This run uses the ASAP7 PDK with modified .lib files. The gates' delay, capacitance and power values were changed, so the results differ from those of the original ASAP7. The other PDK files (.lef, .gds, wire RC) are unchanged.

<file path="src/rtl/seq_det_ctrl.sv">
// Programmable serial sequence-detection controller.
// Matches a runtime-configured 1..PAT_W bit pattern on a gated serial
// stream, counts Mealy match pulses and raises irq at a programmed threshold.
module seq_det_ctrl #(
    parameter int PAT_W = 8,
    parameter int LEN_W = 4,
    parameter int CNT_W = 8
) (
    input  logic             clk,
    input  logic             rst,
    input  logic             cfg_we,
    input  logic [PAT_W-1:0] cfg_pattern,
    input  logic [LEN_W-1:0] cfg_len,
    input  logic             cfg_overlap,
    input  logic [CNT_W-1:0] cfg_thresh,
    input  logic             start,
    input  logic             stop,
    input  logic             in_valid,
    input  logic             in,
    output logic             match,
    output logic [CNT_W-1:0] match_cnt,
    output logic             irq,
    output logic             busy,
    output logic             cfg_err,
    output logic [1:0]       state
);

    typedef enum logic [1:0] {
        IDLE  = 2'd0,
        ARMED = 2'd1,
        DONE  = 2'd2
    } state_t;

    localparam logic [LEN_W-1:0] MAX_LEN = LEN_W'(PAT_W);

    state_t             state_q, state_d;
    logic [PAT_W-1:0]   pattern_q, pattern_d;
    logic [LEN_W-1:0]   len_q, len_d;
    logic               overlap_q, overlap_d;
    logic [CNT_W-1:0]   thresh_q, thresh_d;
    logic [PAT_W-1:0]   history_q, history_d;
    logic [LEN_W-1:0]   fill_q, fill_d;
    logic [CNT_W-1:0]   cnt_q, cnt_d;
    logic               irq_q, irq_d;
    logic               cfg_err_q, cfg_err_d;

    logic               accept;
    logic               len_legal;
    logic [PAT_W-1:0]   mask;
    logic [PAT_W-1:0]   window;
    logic [CNT_W-1:0]   cnt_inc;

    // Mealy match: the incoming bit completes the window formed by the history.
    always_comb begin
        mask = '0;
        for (int i = 0; i < PAT_W; i++) begin
            mask[i] = (LEN_W'(i) < len_q);
        end
        window    = {history_q[PAT_W-2:0], in};
        accept    = (state_q == ARMED) && in_valid;
        len_legal = (len_q != '0) && (len_q <= MAX_LEN);
        match     = accept && (fill_q >= (len_q - 1'b1)) &&
                    (((window ^ pattern_q) & mask) == '0);
        cnt_inc   = (cnt_q == '1) ? cnt_q : cnt_q + 1'b1;
    end

    // Next-state, configuration, history and counter update.
    always_comb begin
        state_d   = state_q;
        pattern_d = pattern_q;
        len_d     = len_q;
        overlap_d = overlap_q;
        thresh_d  = thresh_q;
        history_d = history_q;
        fill_d    = fill_q;
        cnt_d     = cnt_q;
        irq_d     = irq_q;
        cfg_err_d = 1'b0;

        case (state_q)
            IDLE: begin
                if (cfg_we) begin
                    pattern_d = cfg_pattern;
                    len_d     = cfg_len;
                    overlap_d = cfg_overlap;
                    thresh_d  = cfg_thresh;
                end
                if (start && !stop) begin
                    if (len_legal) begin
                        state_d   = ARMED;
                        history_d = '0;
                        fill_d    = '0;
                        cnt_d     = '0;
                        irq_d     = 1'b0;
                    end else begin
                        cfg_err_d = 1'b1;
                    end
                end
            end
            ARMED: begin
                if (accept) begin
                    if (match && !overlap_q) begin
                        history_d = '0;
                        fill_d    = '0;
                    end else begin
                        history_d = window;
                        fill_d    = (fill_q < MAX_LEN) ? fill_q + 1'b1 : fill_q;
                    end
                end
                if (match) begin
                    cnt_d = cnt_inc;
                    if ((thresh_q != '0) && (cnt_q + 1'b1 == thresh_q)) begin
                        irq_d   = 1'b1;
                        state_d = DONE;
                    end
                end
                if (stop) begin
                    state_d = IDLE;
                end
            end
            DONE: begin
                if (stop) begin
                    state_d = IDLE;
                    irq_d   = 1'b0;
                end
            end
            default: begin
                state_d = IDLE;
            end
        endcase
    end

    // State and datapath registers with asynchronous active-low reset.
    always_ff @(posedge clk or negedge rst) begin
        if (!rst) begin
            state_q   <= IDLE;
            pattern_q <= '0;
            len_q     <= '0;
            overlap_q <= 1'b0;
            thresh_q  <= '0;
            history_q <= '0;
            fill_q    <= '0;
            cnt_q     <= '0;
            irq_q     <= 1'b0;
            cfg_err_q <= 1'b0;
        end else begin
            state_q   <= state_d;
            pattern_q <= pattern_d;
            len_q     <= len_d;
            overlap_q <= overlap_d;
            thresh_q  <= thresh_d;
            history_q <= history_d;
            fill_q    <= fill_d;
            cnt_q     <= cnt_d;
            irq_q     <= irq_d;
            cfg_err_q <= cfg_err_d;
        end
    end

    assign match_cnt = cnt_q;
    assign irq       = irq_q;
    assign busy      = (state_q == ARMED);
    assign cfg_err   = cfg_err_q;
    assign state     = state_q;

endmodule

</file>
<file path="config.mk">
export PLATFORM = asap7
export DESIGN_NAME = seq_det_ctrl
export DESIGN_NICKNAME = d
export VERILOG_FILES = /design/src/rtl/seq_det_ctrl.sv
export SDC_FILE = /design/constraint.sdc
export NUM_CORES = 1
export LEC_CHECK = 0
export BC_NLDM_LIB_FILES = /design/modified/asap7sc7p5t_AO_RVT_FF_nldm_211120.lib /design/modified/asap7sc7p5t_INVBUF_RVT_FF_nldm_220122.lib /design/modified/asap7sc7p5t_OA_RVT_FF_nldm_211120.lib /design/modified/asap7sc7p5t_SIMPLE_RVT_FF_nldm_211120.lib /design/modified/asap7sc7p5t_SEQ_RVT_FF_nldm_220123.lib
export BUFFER_PORTS_ARGS = -buffer_cell BUFx3_ASAP7_75t_R
export CAP_MARGIN = 20
export CORE_MARGIN = 2.5
export CORE_UTILIZATION = 40
export CORNER = BC
export CTS_BUF_LIST = BUFx8_ASAP7_75t_R BUFx16f_ASAP7_75t_R
export DETAILED_ROUTE_END_ITERATION = 8
export GPL_TIMING_DRIVEN = 0
export HOLD_SLACK_MARGIN = 3.0
export PLACE_DENSITY = 0.63
export SETUP_SLACK_MARGIN = 40.0
export SYNTH_ARGS = -nofsm -noshare
export SYNTH_HDL_FRONTEND = slang
export SYNTH_SLANG_ARGS = --single-unit
export TNS_END_PERCENT = 30
</file>
<file path="constraint.sdc">
# times in ps, capacitances in fF
create_clock -name clk -period 280 [get_ports clk]
set_clock_uncertainty 20 [all_clocks]
set_input_delay 42 -clock clk [delete_from_list [all_inputs] [get_ports clk]]
set_output_delay 42 -clock clk [all_outputs]
set_load 2 [all_outputs]
</file>
<file path="asap7_excerpts/config.mk">
# Excerpt of asap7/config.mk
# The design's config.mk overrides what is set with ?=.
export DONT_USE_CELLS          = *x1p*_ASAP7* *xp*_ASAP7*
export DONT_USE_CELLS          += SDF* ICG*
export MIN_ROUTING_LAYER       ?= M2
export MIN_CLK_ROUTING_LAYER   ?= M4
export MAX_ROUTING_LAYER       ?= M7
</file>
<file path="asap7_excerpts/tech.lef">
# Excerpt of asap7/lef/asap7_tech_1x_201209.lef
LAYER M1
  TYPE ROUTING ;
  DIRECTION VERTICAL ;
  PITCH 0.036 ;
  WIDTH 0.018 ;
END M1
LAYER M2
  TYPE ROUTING ;
  DIRECTION HORIZONTAL ;
  WIDTH 0.018 ;
  PITCH 0.045 0.036 ;
END M2
LAYER M3
  TYPE ROUTING ;
  DIRECTION VERTICAL ;
  PITCH 0.036 ;
  WIDTH 0.018 ;
END M3
LAYER M4
  TYPE ROUTING ;
  DIRECTION HORIZONTAL ;
  PITCH 0.048 ;
  WIDTH 0.024 ;
END M4
LAYER M5
  TYPE ROUTING ;
  DIRECTION VERTICAL ;
  PITCH 0.048 ;
  WIDTH 0.024 ;
END M5
LAYER M6
  TYPE ROUTING ;
  DIRECTION HORIZONTAL ;
  PITCH 0.064 ;
  WIDTH 0.032 ;
END M6
LAYER M7
  TYPE ROUTING ;
  DIRECTION VERTICAL ;
  PITCH 0.064 ;
  WIDTH 0.032 ;
  TYPE ROUTING ;
  DIRECTION VERTICAL ;
END M7
# Excerpt of asap7/lef/asap7sc7p5t_28_R_1x_220121a.lef
SITE asap7sc7p5t
  CLASS CORE ;
  SIZE 0.054 BY 0.270 ;
END asap7sc7p5t
</file>
<file path="asap7_excerpts/setRC.tcl">
# Excerpt of asap7/setRC.tcl
# Resistance in kohm and capacitance in fF, per um of wire. Final timing uses extracted values instead.
set_layer_rc -layer M2 -resistance 4.62311E-02 -capacitance 1.84542E-01
set_layer_rc -layer M3 -resistance 3.63251E-02 -capacitance 1.53955E-01
set_layer_rc -layer M4 -resistance 2.03083E-02 -capacitance 1.89434E-01
set_layer_rc -layer M5 -resistance 1.93005E-02 -capacitance 1.71593E-01
set_layer_rc -layer M6 -resistance 1.18619E-02 -capacitance 1.76146E-01
set_layer_rc -layer M7 -resistance 1.25311E-02 -capacitance 1.47030E-01
set_wire_rc -signal -resistance 3.23151E-02 -capacitance 1.73323E-01
set_wire_rc -clock -resistance 5.13971E-02 -capacitance 1.44549E-01
</file>
<file path="asap7_excerpts/modified/cells.lib">
/* Modified .lib (not the original ASAP7 values) */
/* An excerpt, not the whole library; the values are the modified ones that the flow read. Cells:
   for some kinds of gate, the type with the most total area after synthesis. Some cells of the
   worst setup path after layout are included. Some of that path's arcs have their delay table, with
   only the index points near the path's slews and loads. Of an arc's conditions, only those that
   set its delay on the path are kept. Further tables are examples, with their first few index
   points only. All files have the units and conditions of the first. Everything else is left out.
   */
/* /design/modified/asap7sc7p5t_AO_RVT_FF_nldm_211120.lib (modified) */
library (asap7sc7p5t_AO_RVT_FF_nldm_211120) {
  delay_model : table_lookup;
  capacitive_load_unit (1,ff);
  leakage_power_unit : "1pW";
  time_unit : "1ps";
  voltage_unit : "1V";
  nom_voltage : 0.77;
  lu_table_template (delay_template_7x7_x1) {
    variable_1 : input_net_transition;
    variable_2 : total_output_net_capacitance;
  }
  power_lut_template (power_template_7x7_x1) {
    variable_1 : input_transition_time;
    variable_2 : total_output_net_capacitance;
  }
  cell (AO211x2_ASAP7_75t_R) {
    area : 0.23328;
    pin (Y) {
      direction : output;
      function : "(A1 * A2) + (B) + (C)";
      timing () {
        related_pin : "B";
        timing_sense : positive_unate;
        timing_type : combinational;
        when : "(A1 * !A2 * !C)";
        cell_fall (delay_template_7x7_x1) {
          index_1 ("5, 10, 20");
          index_2 ("1.44, 2.88, 5.76");
          values ( \
            "10.1571, 11.6565, 14.1312", \
            "10.8427, 12.3335, 14.8135", \
            "12.1594, 13.6499, 16.127" \
          );
        }
      }
    }
    pin (A1) {
      direction : input;
      capacitance : 1.10893;
    }
    pin (A2) {
      direction : input;
      capacitance : 1.05082;
    }
    pin (B) {
      direction : input;
      capacitance : 1.0032;
    }
    pin (C) {
      direction : input;
      capacitance : 1.04791;
    }
  }
  cell (AO21x1_ASAP7_75t_R) {
    area : 0.08748;
    leakage_power () {
      value : 63.1516;
    }
    pin (Y) {
      direction : output;
      function : "(A1 * A2) + (B)";
      internal_power () {
        related_pin : "B";
        when : "(!A1 * !A2)";
        rise_power (power_template_7x7_x1) {
          index_1 ("5, 10");
          index_2 ("0.72, 1.44, 2.88");
          values ( \
            "0.112107, 0.117381, 0.121954", \
            "0.106724, 0.111064, 0.115798" \
          );
        }
      }
    }
    pin (A1) {
      direction : input;
      capacitance : 0.688209;
    }
    pin (A2) {
      direction : input;
      capacitance : 0.703932;
    }
    pin (B) {
      direction : input;
      capacitance : 0.704254;
    }
  }
}
/* /design/modified/asap7sc7p5t_INVBUF_RVT_FF_nldm_220122.lib (modified) */
library (asap7sc7p5t_INVBUF_RVT_FF_nldm_211120) {
  lu_table_template (delay_template_7x7_x1) {
    variable_1 : input_net_transition;
    variable_2 : total_output_net_capacitance;
  }
  cell (BUFx2_ASAP7_75t_R) {
    area : 0.0729;
    leakage_power () {
      value : 91.3275;
    }
    pin (Y) {
      direction : output;
      function : "A";
    }
    pin (A) {
      direction : input;
      capacitance : 0.542419;
    }
  }
  cell (BUFx3_ASAP7_75t_R) {
    area : 0.08748;
    pin (Y) {
      direction : output;
      function : "A";
      timing () {
        related_pin : "A";
        timing_sense : positive_unate;
        timing_type : combinational;
        cell_rise (delay_template_7x7_x1) {
          index_1 ("5, 10, 20, 40");
          index_2 ("1.44, 2.88, 5.76, 11.52");
          values ( \
            "8.23536, 9.4222, 11.4796, 15.2531", \
            "9.32074, 10.4921, 12.5417, 16.3098", \
            "11.2361, 12.4215, 14.48, 18.2175", \
            "13.7719, 15.0012, 17.083, 20.886" \
          );
        }
      }
    }
    pin (A) {
      direction : input;
      capacitance : 0.651902;
    }
  }
  cell (INVx1_ASAP7_75t_R) {
    area : 0.04374;
    leakage_power () {
      value : 20.222;
    }
    pin (Y) {
      direction : output;
      function : "!A";
    }
    pin (A) {
      direction : input;
      capacitance : 0.738413;
    }
  }
  cell (INVx2_ASAP7_75t_R) {
    area : 0.05832;
    pin (Y) {
      direction : output;
      function : "!A";
      timing () {
        related_pin : "A";
        timing_sense : negative_unate;
        timing_type : combinational;
        cell_rise (delay_template_7x7_x1) {
          index_1 ("5, 10");
          index_2 ("5.76, 11.52");
          values ( \
            "8.0277, 13.7106", \
            "9.2478, 14.9729" \
          );
        }
      }
    }
    pin (A) {
      direction : input;
      capacitance : 1.42609;
    }
  }
}
/* /design/modified/asap7sc7p5t_OA_RVT_FF_nldm_211120.lib (modified) */
library (asap7sc7p5t_OA_RVT_FF_nldm_211120) {
  lu_table_template (delay_template_7x7_x1) {
    variable_1 : input_net_transition;
    variable_2 : total_output_net_capacitance;
  }
  cell (OAI22x1_ASAP7_75t_R) {
    area : 0.1458;
    leakage_power () {
      value : 87.6569;
    }
    pin (Y) {
      direction : output;
      function : "(!A1 * !A2) + (!B1 * !B2)";
      timing () {
        related_pin : "A1";
        timing_sense : negative_unate;
        timing_type : combinational;
        cell_rise (delay_template_7x7_x1) {
          index_1 ("5, 10, 20");
          index_2 ("0.72, 1.44, 2.88");
          values ( \
            "4.15223, 5.26172, 7.40118", \
            "4.76542, 5.87166, 8.03734", \
            "5.66294, 6.9706, 9.30966" \
          );
        }
      }
    }
    pin (A1) {
      direction : input;
      capacitance : 1.14973;
    }
    pin (A2) {
      direction : input;
      capacitance : 1.28178;
    }
    pin (B1) {
      direction : input;
      capacitance : 1.06021;
    }
    pin (B2) {
      direction : input;
      capacitance : 1.19929;
    }
  }
}
/* /design/modified/asap7sc7p5t_SIMPLE_RVT_FF_nldm_211120.lib (modified) */
library (asap7sc7p5t_SIMPLE_RVT_FF_nldm_250407) {
  lu_table_template (delay_template_7x7) {
    variable_1 : input_net_transition;
    variable_2 : total_output_net_capacitance;
  }
  power_lut_template (power_template_7x7) {
    variable_1 : input_transition_time;
    variable_2 : total_output_net_capacitance;
  }
  cell (AND3x1_ASAP7_75t_R) {
    area : 0.08748;
    cell_leakage_power : 49.6514;
    leakage_power () {
      value : 49.6514;
    }
    pin (Y) {
      direction : output;
      function : "(A * B * C)";
      timing () {
        related_pin : "C";
        timing_sense : positive_unate;
        timing_type : combinational;
        cell_rise (delay_template_7x7) {
          index_1 ("10, 20, 40");
          index_2 ("2.88, 5.76, 11.52");
          values ( \
            "12.1809, 16.0967, 23.575", \
            "12.7783, 16.7015, 24.1782", \
            "13.6975, 17.6813, 25.193" \
          );
        }
      }
    }
    pin (A) {
      direction : input;
      capacitance : 0.666388;
    }
    pin (B) {
      direction : input;
      capacitance : 0.624696;
    }
    pin (C) {
      direction : input;
      capacitance : 0.658325;
    }
  }
  cell (NAND2x1_ASAP7_75t_R) {
    area : 0.08748;
    cell_leakage_power : 64.2601;
    leakage_power () {
      value : 64.2601;
    }
    pin (Y) {
      direction : output;
      function : "(!A) + (!B)";
      timing () {
        related_pin : "A";
        timing_sense : negative_unate;
        timing_type : combinational;
        cell_rise (delay_template_7x7) {
          index_1 ("5, 10, 20");
          index_2 ("0.72, 1.44");
          values ( \
            "4.03257, 5.07374", \
            "4.88487, 5.93226", \
            "6.39304, 7.63927" \
          );
        }
      }
    }
    pin (A) {
      direction : input;
      capacitance : 1.07898;
    }
    pin (B) {
      direction : input;
      capacitance : 1.08055;
    }
  }
  cell (NOR2x1_ASAP7_75t_R) {
    area : 0.08748;
    cell_leakage_power : 39.4507;
    leakage_power () {
      value : 39.4507;
    }
    pin (Y) {
      direction : output;
      function : "(!A * !B)";
      timing () {
        related_pin : "A";
        timing_sense : negative_unate;
        timing_type : combinational;
        cell_rise (delay_template_7x7) {
          index_1 ("5, 10, 20");
          index_2 ("0.72, 1.44");
          values ( \
            "4.73646, 6.05516", \
            "5.58723, 6.94802", \
            "6.68329, 8.30574" \
          );
        }
      }
      internal_power () {
        related_pin : "B";
        rise_power (power_template_7x7) {
          index_1 ("5, 10, 20");
          index_2 ("0.72, 1.44, 2.88");
          values ( \
            "0.582777, 0.596245, 0.607077", \
            "0.567803, 0.578972, 0.593691", \
            "0.565157, 0.570824, 0.580211" \
          );
        }
      }
    }
    pin (A) {
      direction : input;
      capacitance : 1.35091;
    }
    pin (B) {
      direction : input;
      capacitance : 1.3692;
    }
  }
  cell (OR3x1_ASAP7_75t_R) {
    area : 0.08748;
    cell_leakage_power : 45.8682;
    leakage_power () {
      value : 45.8682;
    }
    pin (Y) {
      direction : output;
      function : "(A) + (B) + (C)";
      timing () {
        related_pin : "A";
        timing_sense : positive_unate;
        timing_type : combinational;
        cell_rise (delay_template_7x7) {
          index_1 ("5, 10");
          index_2 ("0.72, 1.44, 2.88");
          values ( \
            "6.79016, 8.20495, 10.8567", \
            "7.7467, 9.16327, 11.8202" \
          );
        }
      }
    }
    pin (A) {
      direction : input;
      capacitance : 0.862877;
    }
    pin (B) {
      direction : input;
      capacitance : 0.809407;
    }
    pin (C) {
      direction : input;
      capacitance : 0.853074;
    }
  }
  cell (TIEHIx1_ASAP7_75t_R) {
    area : 0.04374;
    cell_leakage_power : 0.648635;
    leakage_power () {
      value : 0.648635;
    }
    pin (H) {
      direction : output;
      function : "1";
    }
  }
  cell (XNOR2x2_ASAP7_75t_R) {
    area : 0.16038;
    cell_leakage_power : 165.171;
    leakage_power () {
      value : 165.171;
    }
    pin (Y) {
      direction : output;
      function : "(A * B) + (!A * !B)";
      timing () {
        related_pin : "B";
        timing_sense : negative_unate;
        timing_type : combinational;
        when : "!A";
        cell_fall (delay_template_7x7) {
          index_1 ("10, 20");
          index_2 ("2.88, 5.76, 11.52");
          values ( \
            "26.9322, 30.9701, 37.9906", \
            "28.7482, 32.7952, 39.8246" \
          );
        }
      }
    }
    pin (A) {
      direction : input;
      capacitance : 1.04977;
    }
    pin (B) {
      direction : input;
      capacitance : 0.98391;
    }
  }
}
/* /design/modified/asap7sc7p5t_SEQ_RVT_FF_nldm_220123.lib (modified) */
library (asap7sc7p5t_SEQ_RVT_FF_nldm_220123) {
  lu_table_template (delay_template_7x7) {
    variable_1 : input_net_transition;
    variable_2 : total_output_net_capacitance;
  }
  power_lut_template (passive_power_template_7x1) {
    variable_1 : input_transition_time;
  }
  cell (DFFASRHQNx1_ASAP7_75t_R) {
    area : 0.37908;
    leakage_power () {
      value : 143.003;
    }
    pin (QN) {
      direction : output;
      function : "IQN";
      timing () {
        related_pin : "CLK";
        timing_sense : non_unate;
        timing_type : rising_edge;
        cell_rise (delay_template_7x7) {
          index_1 ("5, 10, 20, 40");
          index_2 ("0.72, 1.44");
          values ( \
            "18.4719, 20.2379", \
            "19.2295, 21.0005", \
            "20.5834, 22.3546", \
            "22.5537, 24.3179" \
          );
        }
      }
    }
    pin (CLK) {
      direction : input;
      capacitance : 0.644035;
      internal_power () {
        when : "(!D * !RESETN * !SETN * !QN)";
        rise_power (passive_power_template_7x1) {
          index_1 ("5, 10");
          values ( \
            "0.44154, 0.435151" \
          );
        }
      }
    }
    pin (D) {
      direction : input;
      capacitance : 0.797989;
    }
    pin (RESETN) {
      direction : input;
      capacitance : 1.02772;
    }
    pin (SETN) {
      direction : input;
      capacitance : 1.49051;
    }
    ff (IQN,IQNN) {
      clear : "!SETN";
      clocked_on : "CLK";
      next_state : "!D";
      preset : "!RESETN";
    }
  }
}
</file>
# results with the modified .lib
# Yosys cells after proc, flatten, opt, wreduce, memory -nomap -nowiden
# Index checks and enable logic that the tools add are counted.
[totals]
ff_bits = 44
n_memories = 0
ramBits = 0
wordCells = 91
inputBits = 28
rom_bits = 0
latch_bits = 0
[op_classes]
mul = 0
n_bitwise = 2
n_mux = 30
div = 0
magnitude_cmp = 11
shift = 0
n_addsub = 3
reduce_logical = 21
eq_ne = 14
[ops]
columns = ["operator", "count"]
rows = [
  ["$mux W8", 4],
  ["$mux W4", 5],
  ["$lt A3 B4 Y1 const A", 4],
  ["$pmux W8 S2", 1],
  ["$reduce_and A5 Y1", 3],
  ["$mux W7", 2],
  ["$pmux W7 S2", 1],
  ["$mux W2", 6],
  ["$ne A2 B2 Y1 const B", 5],
  ["$add A8 B1 Y8 const B", 1],
  ["$and A8 B8 Y8", 1],
  ["$eq A8 B8 Y1", 1],
  ["$eq A8 B8 Y1 const B", 1],
  ["$logic_not A8 Y1", 1],
  ["$lt A1 B4 Y1 const A", 2],
  ["$lt A2 B4 Y1 const A", 2],
  ["$mux W1", 8],
  ["$pmux W4 S2", 1],
  ["$reduce_bool A8 Y1", 1],
  ["$xor A8 B8 Y8", 1],
  ["$logic_and A1 B1 Y1", 7],
  ["$pmux W2 S3", 1],
  ["$reduce_and A6 Y1", 1],
  ["$add A4 B1 Y4 const B", 1],
  ["18 further kinds", 20],
]

# Depth between registers and ports, before layout
[depth]
word_depth = 8
depth_mapped = 9

# Worst setup path before layout
# Ideal clock, no wire load.
[synth_path]
path_type = "register to output"
from = "reg len_q[1]"
to = "out match"
path_buffers = 1
t_arrival_ps = 112.6
required_ps = 218.0
path_slack_ps = 105.4
stages_incl_launch_ff = 7
cell_sequence = "DFFASRHQNx1 > BUFx3 > AND3x1 > XNOR2x2 > AO222x2 > AO211x2 > INVx2"
[synth_between]
elab_chain_len = 4
elab_cells_between_ends = 14
classes_between = "add/sub: 1; order compare: 9; bitwise: 1; reduce/logical: 3"
[synth_lines]
columns = ["item", "line_no", "rtl"]
rows = [
  ["from (decl)", "38", "logic [LEN_W-1:0] len_q, len_d;"],
  ["from (signal assigned)", "149", "len_q <= len_d;"],
  ["$sub A4 B1 Y4 (tied with other cells)", "62", "match = accept && (fill_q >= (len_q - 1'b1)) &&"],
  ["$ge A4 B4 Y1 or $and A8 B8 Y8 (tied branches)", "62, 63", ""],
  ["$logic_and A1 B1 Y1 or $logic_not A8 Y1 (tied branches)", "62, 63", ""],
  ["$logic_and A1 B1 Y1 *", "62", ""],
  ["to (decl)", "20", "output logic match,"],
]
# Mark *: on every way between the ends. The rest lies on a longest branch, timed or not.

# Final worst setup path
[layout_path]
from = "reg len_q[2]"
to = "out match"
# Same word-level chain as after synthesis.

# Use of the excerpt's cells after synthesis
[synth_cells_by_type]
columns = ["cell_type", "count", "area_um2"]
rows = [
  ["DFFASRHQNx1", 44, 16.680],
  ["AO21x1", 35, 3.062],
  ["NOR2x1", 26, 2.274],
  ["XNOR2x2", 11, 1.764],
  ["AND3x1", 16, 1.400],
  ["OAI22x1", 9, 1.312],
  ["BUFx2", 16, 1.166],
  ["INVx1", 26, 1.137],
  ["NAND2x1", 11, 0.962],
  ["OR3x1", 11, 0.962],
  ["BUFx3", 4, 0.350],
  ["AO211x2", 1, 0.233],
  ["INVx2", 2, 0.117],
  ["TIEHIx1", 1, 0.044],
  ["types not in the excerpt (24)", 75, 9.054],
  ["total", 288, 40.518],
]

# Worst setup path after layout, arc by arc
# With extracted wires. A load is pins plus wire; the timer also models wire resistance, so a delay can differ from the table's value at that load.
[layout_path_start]
path_type = "register to output"
launch_clk_at_ps = 27.7
[layout_arcs]
columns = ["cell_type", "pins", "edges", "input_wire_delay_ps", "in_slew_ps", "fanout", "load_cap_fF", "arc_delay_ps", "t_out_ps"]
rows = [
  ["DFFASRHQNx1", "CLK -> QN", "rise -> rise", 0.0, 13.5, 1, 0.68, 19.6, 47.3],
  ["BUFx3", "A -> Y", "rise -> rise", 0.0, 6.4, 10, 10.37, 14.2, 61.6],
  ["AND3x1", "C -> Y", "rise -> rise", 1.2, 18.3, 3, 3.23, 13.1, 75.8],
  ["XNOR2x2", "B -> Y", "rise -> fall", 0.2, 11.8, 5, 4.64, 29.4, 105.4],
  ["AO222x2", "A2 -> Y", "fall -> fall", 0.2, 16.7, 1, 1.13, 19.7, 125.3],
  ["AO211x2", "B -> Y", "fall -> fall", 0.1, 6.1, 2, 2.24, 11.1, 136.4],
  ["INVx2", "A -> Y", "fall -> rise", 0.2, 6.1, 9, 8.47, 10.1, 146.7],
  ["BUFx3", "A -> Y", "rise -> rise", 1.8, 22.1, 1, 2.28, 12.1, 160.6],
]
[layout_path_end]
t_arrival_ps = 160.9
required_ps = 218.0
path_slack_ps = 57.1

# results with the modified .lib
==> results by stage <==
Outcome:
- The flow ran to the end, and the final reports show no timing, DRC or antenna violations.

Layout:
- The antenna cell count is 0.
- The number of fillers in the final layout is 529.
- The post-route non-filler standard cell count is 472.
- The fraction of layout instances using a drive strength above 1 is 35.5%.
- The area growth from synthesis to layout is 25.7%.
- The storage element area is 16.7 um^2.
- The final net count is 427.
- The combined area of the multi-input logic cells is 20.7 um^2.
- After routing the design area is 50.9 um^2.

Route:
- Summed over all layers, the routed wires come to 878 um.
- The pre-antenna-repair detailed-routing pass consisted of 4 iterations.
- The number of remaining DRC errors is 0.
- The detailed-route vias per instance is 6.33.
- The number of nets still failing antenna checks after routing is 0.
- The final route contains 2990 vias.
- After detailed routing, the average wire length per cell comes to 1.86 um.
- The violation count after the first detailed-route iteration is 85.

Clock tree:
- The number of gates resized after CTS was 0.
- The number of buffers between clock root and the deepest sink is 2.
- The root buffer cell chosen for the clock tree is BUFx8_ASAP7_75t_R.
- The number of hold buffers added after CTS was 7.
- The number of buffers created by CTS is 5.
- The TritonCTS clock tree is done.
- The number of setup buffers added after CTS is 0.
- After clock tree synthesis, the clock-pin slew on the worst setup and hold paths is 14 ps.
- The clock net in this run drives a total of 44 sinks.
- The clock latency of the later-clocked register in the worst-skew pair is 28 ps.
- The number of levels in the clock H-tree is 2.

Place:
- The last weighted congestion value of the routability-driven placer is 0.558.
- Input and output buffers added on the ports amount to 41.
- Once detailed placement completed, the half-perimeter wirelength came to 656 um.
- Once placement finished, the instance area stood at 48.1 um^2.
- The number of placed instances with taps included is 444.

Global routing:
- The number of global-route vias before repair is 2666.
- The aggregate global-route resource usage is 4.69%.
- The maximum number of pins on one net before global-route repair is 45.
- The first global-routing pass estimated 1.41 mm of wire.
- The overall overflow remaining after global route is 0.

STA:
- Setup violations remaining at the end of the flow were counted as 0.
- Setup repair after global routing left no endpoint under its margin.
- Measured against its own limit, the worst slew margin works out to 66.4%.
- The worst hold margin is 2.97 ps.
- The ratio of final minimum period to clock period is 79.6%.
- The number of hold violations in the final report is 0.
- The peak clock frequency supported by timing is 4490 MHz.
- For the pin with the worst max-slew slack, the measured transition is 108 ps.
- The total negative setup slack is 0 ps.
- The final critical delay including setup and external delays is 223 ps.
- The final max-slew violation count came to 0.

Logic synthesis:
- In this run, distinct cell masters in the synthesized netlist total 38.
- Synthesis inferred 44 register bits.
- The synthesized area per cell is 0.141 um^2.
- The share of the yosys chip area belonging to registers is 41.2%.
- The top flip-flop cell by instance count after synthesis is DFFASRHQNx1_ASAP7_75t_R.
- The synthesized area is 40.5 um^2.
- The async set-or-reset flop fraction in the synthesized netlist is 100%.
- The cell count after synthesis is 288.
- For this run, the number of Yosys warnings is 1.

Floorplan:
- After floorplanning, the core was sized to cover 97.1 um^2.
- After floorplanning, the core was divided into 36 placement rows.
- The width of the die is 15.1 um.
- In this run the count of I/O pins placed on the die edge is 42.
- The height of the die is 15.1 um.
- Once the floorplan was initialized, standard cells occupied 41.7% of the core.
- The die area is 227 um^2.

Critical path:
- For the worst setup path, the data required time is 218 ps.
- Walking the worst path, the cells encountered are BUFx3, AND3x1, XNOR2x2, AO222x2, AO211x2, INVx2, BUFx3.
- The startpoint type of the worst setup path is a flop.
- The kind of end point of the critical path is an output pin.
- The critical path's most frequent cell is BUFx3_ASAP7_75t_R.
- The peak per-stage delay on the critical path is 29 ps.
- The critical path is of the reg -> out type.
- The cell with the biggest individual delay on the critical path is XNOR2x2_ASAP7_75t_R.
- For the worst setup path, the data arrival time is 161 ps.
- Along the worst path, the maximum fanout reaches 10.

Power:
- Dividing total power by cell area gives a power density of 23900 nW/um^2.
- The static power due to leakage is 0.0232 uW.
- The worst-case vdd ir drop is 6.94 mV.

Min path:
- The worst hold path class is in -> reg.

Run:
- The tool flagged a number of max-cap violations equal to 0.
## cell type report
type	instances	area share, %
Tie cell	44	3.78
Tap cell	72	4.12
Clock buffer	6	2.35
Inverter	28	2.46
Multi-Input combinational cell	193	40.7
Timing Repair Buffer	61	9.91
Clock inverter	2	0.344
Sequential cell	44	32.8
Buffer	22	3.55
## cells in the mapped netlist, types with 2 or more instances
cell | count | area share (%)
AOI21x1_ASAP7_75t_R | 5 | 1.4
AND2x2_ASAP7_75t_R | 10 | 2.2
INVx2_ASAP7_75t_R | 2 | 0.29
OA22x2_ASAP7_75t_R | 2 | 0.72
AND4x1_ASAP7_75t_R | 6 | 1.5
XNOR2x2_ASAP7_75t_R | 11 | 4.4
OA211x2_ASAP7_75t_R | 2 | 0.58
OAI22x1_ASAP7_75t_R | 9 | 3.2
AO21x1_ASAP7_75t_R | 35 | 7.6
AO32x1_ASAP7_75t_R | 4 | 1.2
OAI21x1_ASAP7_75t_R | 5 | 1.4
AND3x1_ASAP7_75t_R | 16 | 3.5
DFFASRHQNx1_ASAP7_75t_R | 44 | 41
BUFx2_ASAP7_75t_R | 16 | 2.9
XOR2x2_ASAP7_75t_R | 7 | 2.8
OA21x2_ASAP7_75t_R | 9 | 2.3
BUFx6f_ASAP7_75t_R | 2 | 0.72
BUFx3_ASAP7_75t_R | 4 | 0.86
OR3x1_ASAP7_75t_R | 11 | 2.4
NOR2x1_ASAP7_75t_R | 26 | 5.6
AOI211x1_ASAP7_75t_R | 3 | 1.3
OR5x1_ASAP7_75t_R | 2 | 0.58
OR4x1_ASAP7_75t_R | 5 | 1.3
AO221x1_ASAP7_75t_R | 2 | 0.72
OR2x2_ASAP7_75t_R | 2 | 0.43
INVx1_ASAP7_75t_R | 26 | 2.8
NAND2x1_ASAP7_75t_R | 11 | 2.4
## sequential cells by signal, indices dropped and copies added (netlist names)
signal,cells
state,2
len_q,4
irq,1
history_q,7
cfg_err,1
fill_q,4
match_cnt,8
pattern_q,8
thresh_q,8
overlap_q,1
## through the flow
step | total power [uW] | util (%) | setup WS [ps]
6_report | 1220 | 52.4 | 57.1
5_1_grt | 1260 | 52.4 | 51.7
4_1_cts | 1220 | 51.5 | 58.2
3_5_place_dp | 971 | 49.5 | 81.6
3_3_place_gp | 968 | 49.5 | 81.2
2_1_floorplan | 891 | - | 105
## cell usage in the layout (no fill, tap or decap), types with 3 or more instances in the layout
master,instances
BUFx3_ASAP7_75t_R,45
OAI21x1_ASAP7_75t_R,5
TIEHIx1_ASAP7_75t_R,44
OAI22x1_ASAP7_75t_R,9
AOI211x1_ASAP7_75t_R,3
AO21x1_ASAP7_75t_R,35
AND2x2_ASAP7_75t_R,10
AOI21x1_ASAP7_75t_R,5
OA21x2_ASAP7_75t_R,9
NOR2x1_ASAP7_75t_R,26
INVx1_ASAP7_75t_R,26
OR4x1_ASAP7_75t_R,5
BUFx2_ASAP7_75t_R,36
DFFASRHQNx1_ASAP7_75t_R,44
XNOR2x2_ASAP7_75t_R,11
BUFx8_ASAP7_75t_R,5
INVx2_ASAP7_75t_R,3
OR3x1_ASAP7_75t_R,11
NAND2x1_ASAP7_75t_R,11
XOR2x2_ASAP7_75t_R,7
AO32x1_ASAP7_75t_R,4
AND4x1_ASAP7_75t_R,6
AND3x1_ASAP7_75t_R,16
## path summary, 6_finish.rpt
| check | startpoint | to | slack (ps) | depth (start not counted) |
|---|---|---|---|---|
| worst max-delay path | len_q[2]$_DFFE_PN0P_ | match | 57 | 7 |
| worst min-delay path | cfg_pattern[7] | pattern_q[7]$_DFFE_PN0P_ | 3 | 2 |
| worst max register to register | match_cnt[3]$_DFFE_PN0P_ | irq$_DFFE_PN0P_ | 95 | 6 |
| worst min register to register | irq$_DFFE_PN0P_ | irq$_DFFE_PN0P_ | 5 | 1 |
| max in group asynchronous | rst | fill_q[2]$_DFFE_PN0P_ | 205 | 1 |
| min in group asynchronous | rst | fill_q[1]$_DFFE_PN0P_ | 15 | 1 |
## per-layer routing
layer | GRT usage [%] | routed length [um]
M2 | 11.4 | 376
M3 | 8.30 | 393
M4 | 1.99 | 82
M5 | 1.28 | 25
M6 | 0 | 0
M7 | 0 | 0
## power breakdown
part / switching, uW / internal, uW / total (uW)
combinational: 272 / 314 / 586
clock: 104 / 140 / 244
sequential: 47.2 / 341 / 388
## critical path, delay by kind of cell (launching register included)
family / cells / cell delay [ps]
AO/OA/AOI/OAI: 2 / 31
AND/OR/NAND/NOR: 1 / 13
buffers and inverters: 3 / 36
flip-flops: 1 / 20
XOR/XNOR: 1 / 29
## cells by family (layout without fill, tap and decap cells)
| family | count (synthesis) | after routing | synth area share, % |
|---|---|---|---|
| AOI/OAI and AO/OA | 80 | 80 | 22.3 |
| xor gates and xnor gates | 19 | 19 | 7.56 |
| buffers and inverters | 50 | 119 | 7.56 |
| DFF | 44 | 44 | 41.2 |
| other | 1 | 44 | 0.108 |
| and+or+nand+nor | 94 | 94 | 21.3 |
No activity file was read; power rests on OpenSTA's default activity.
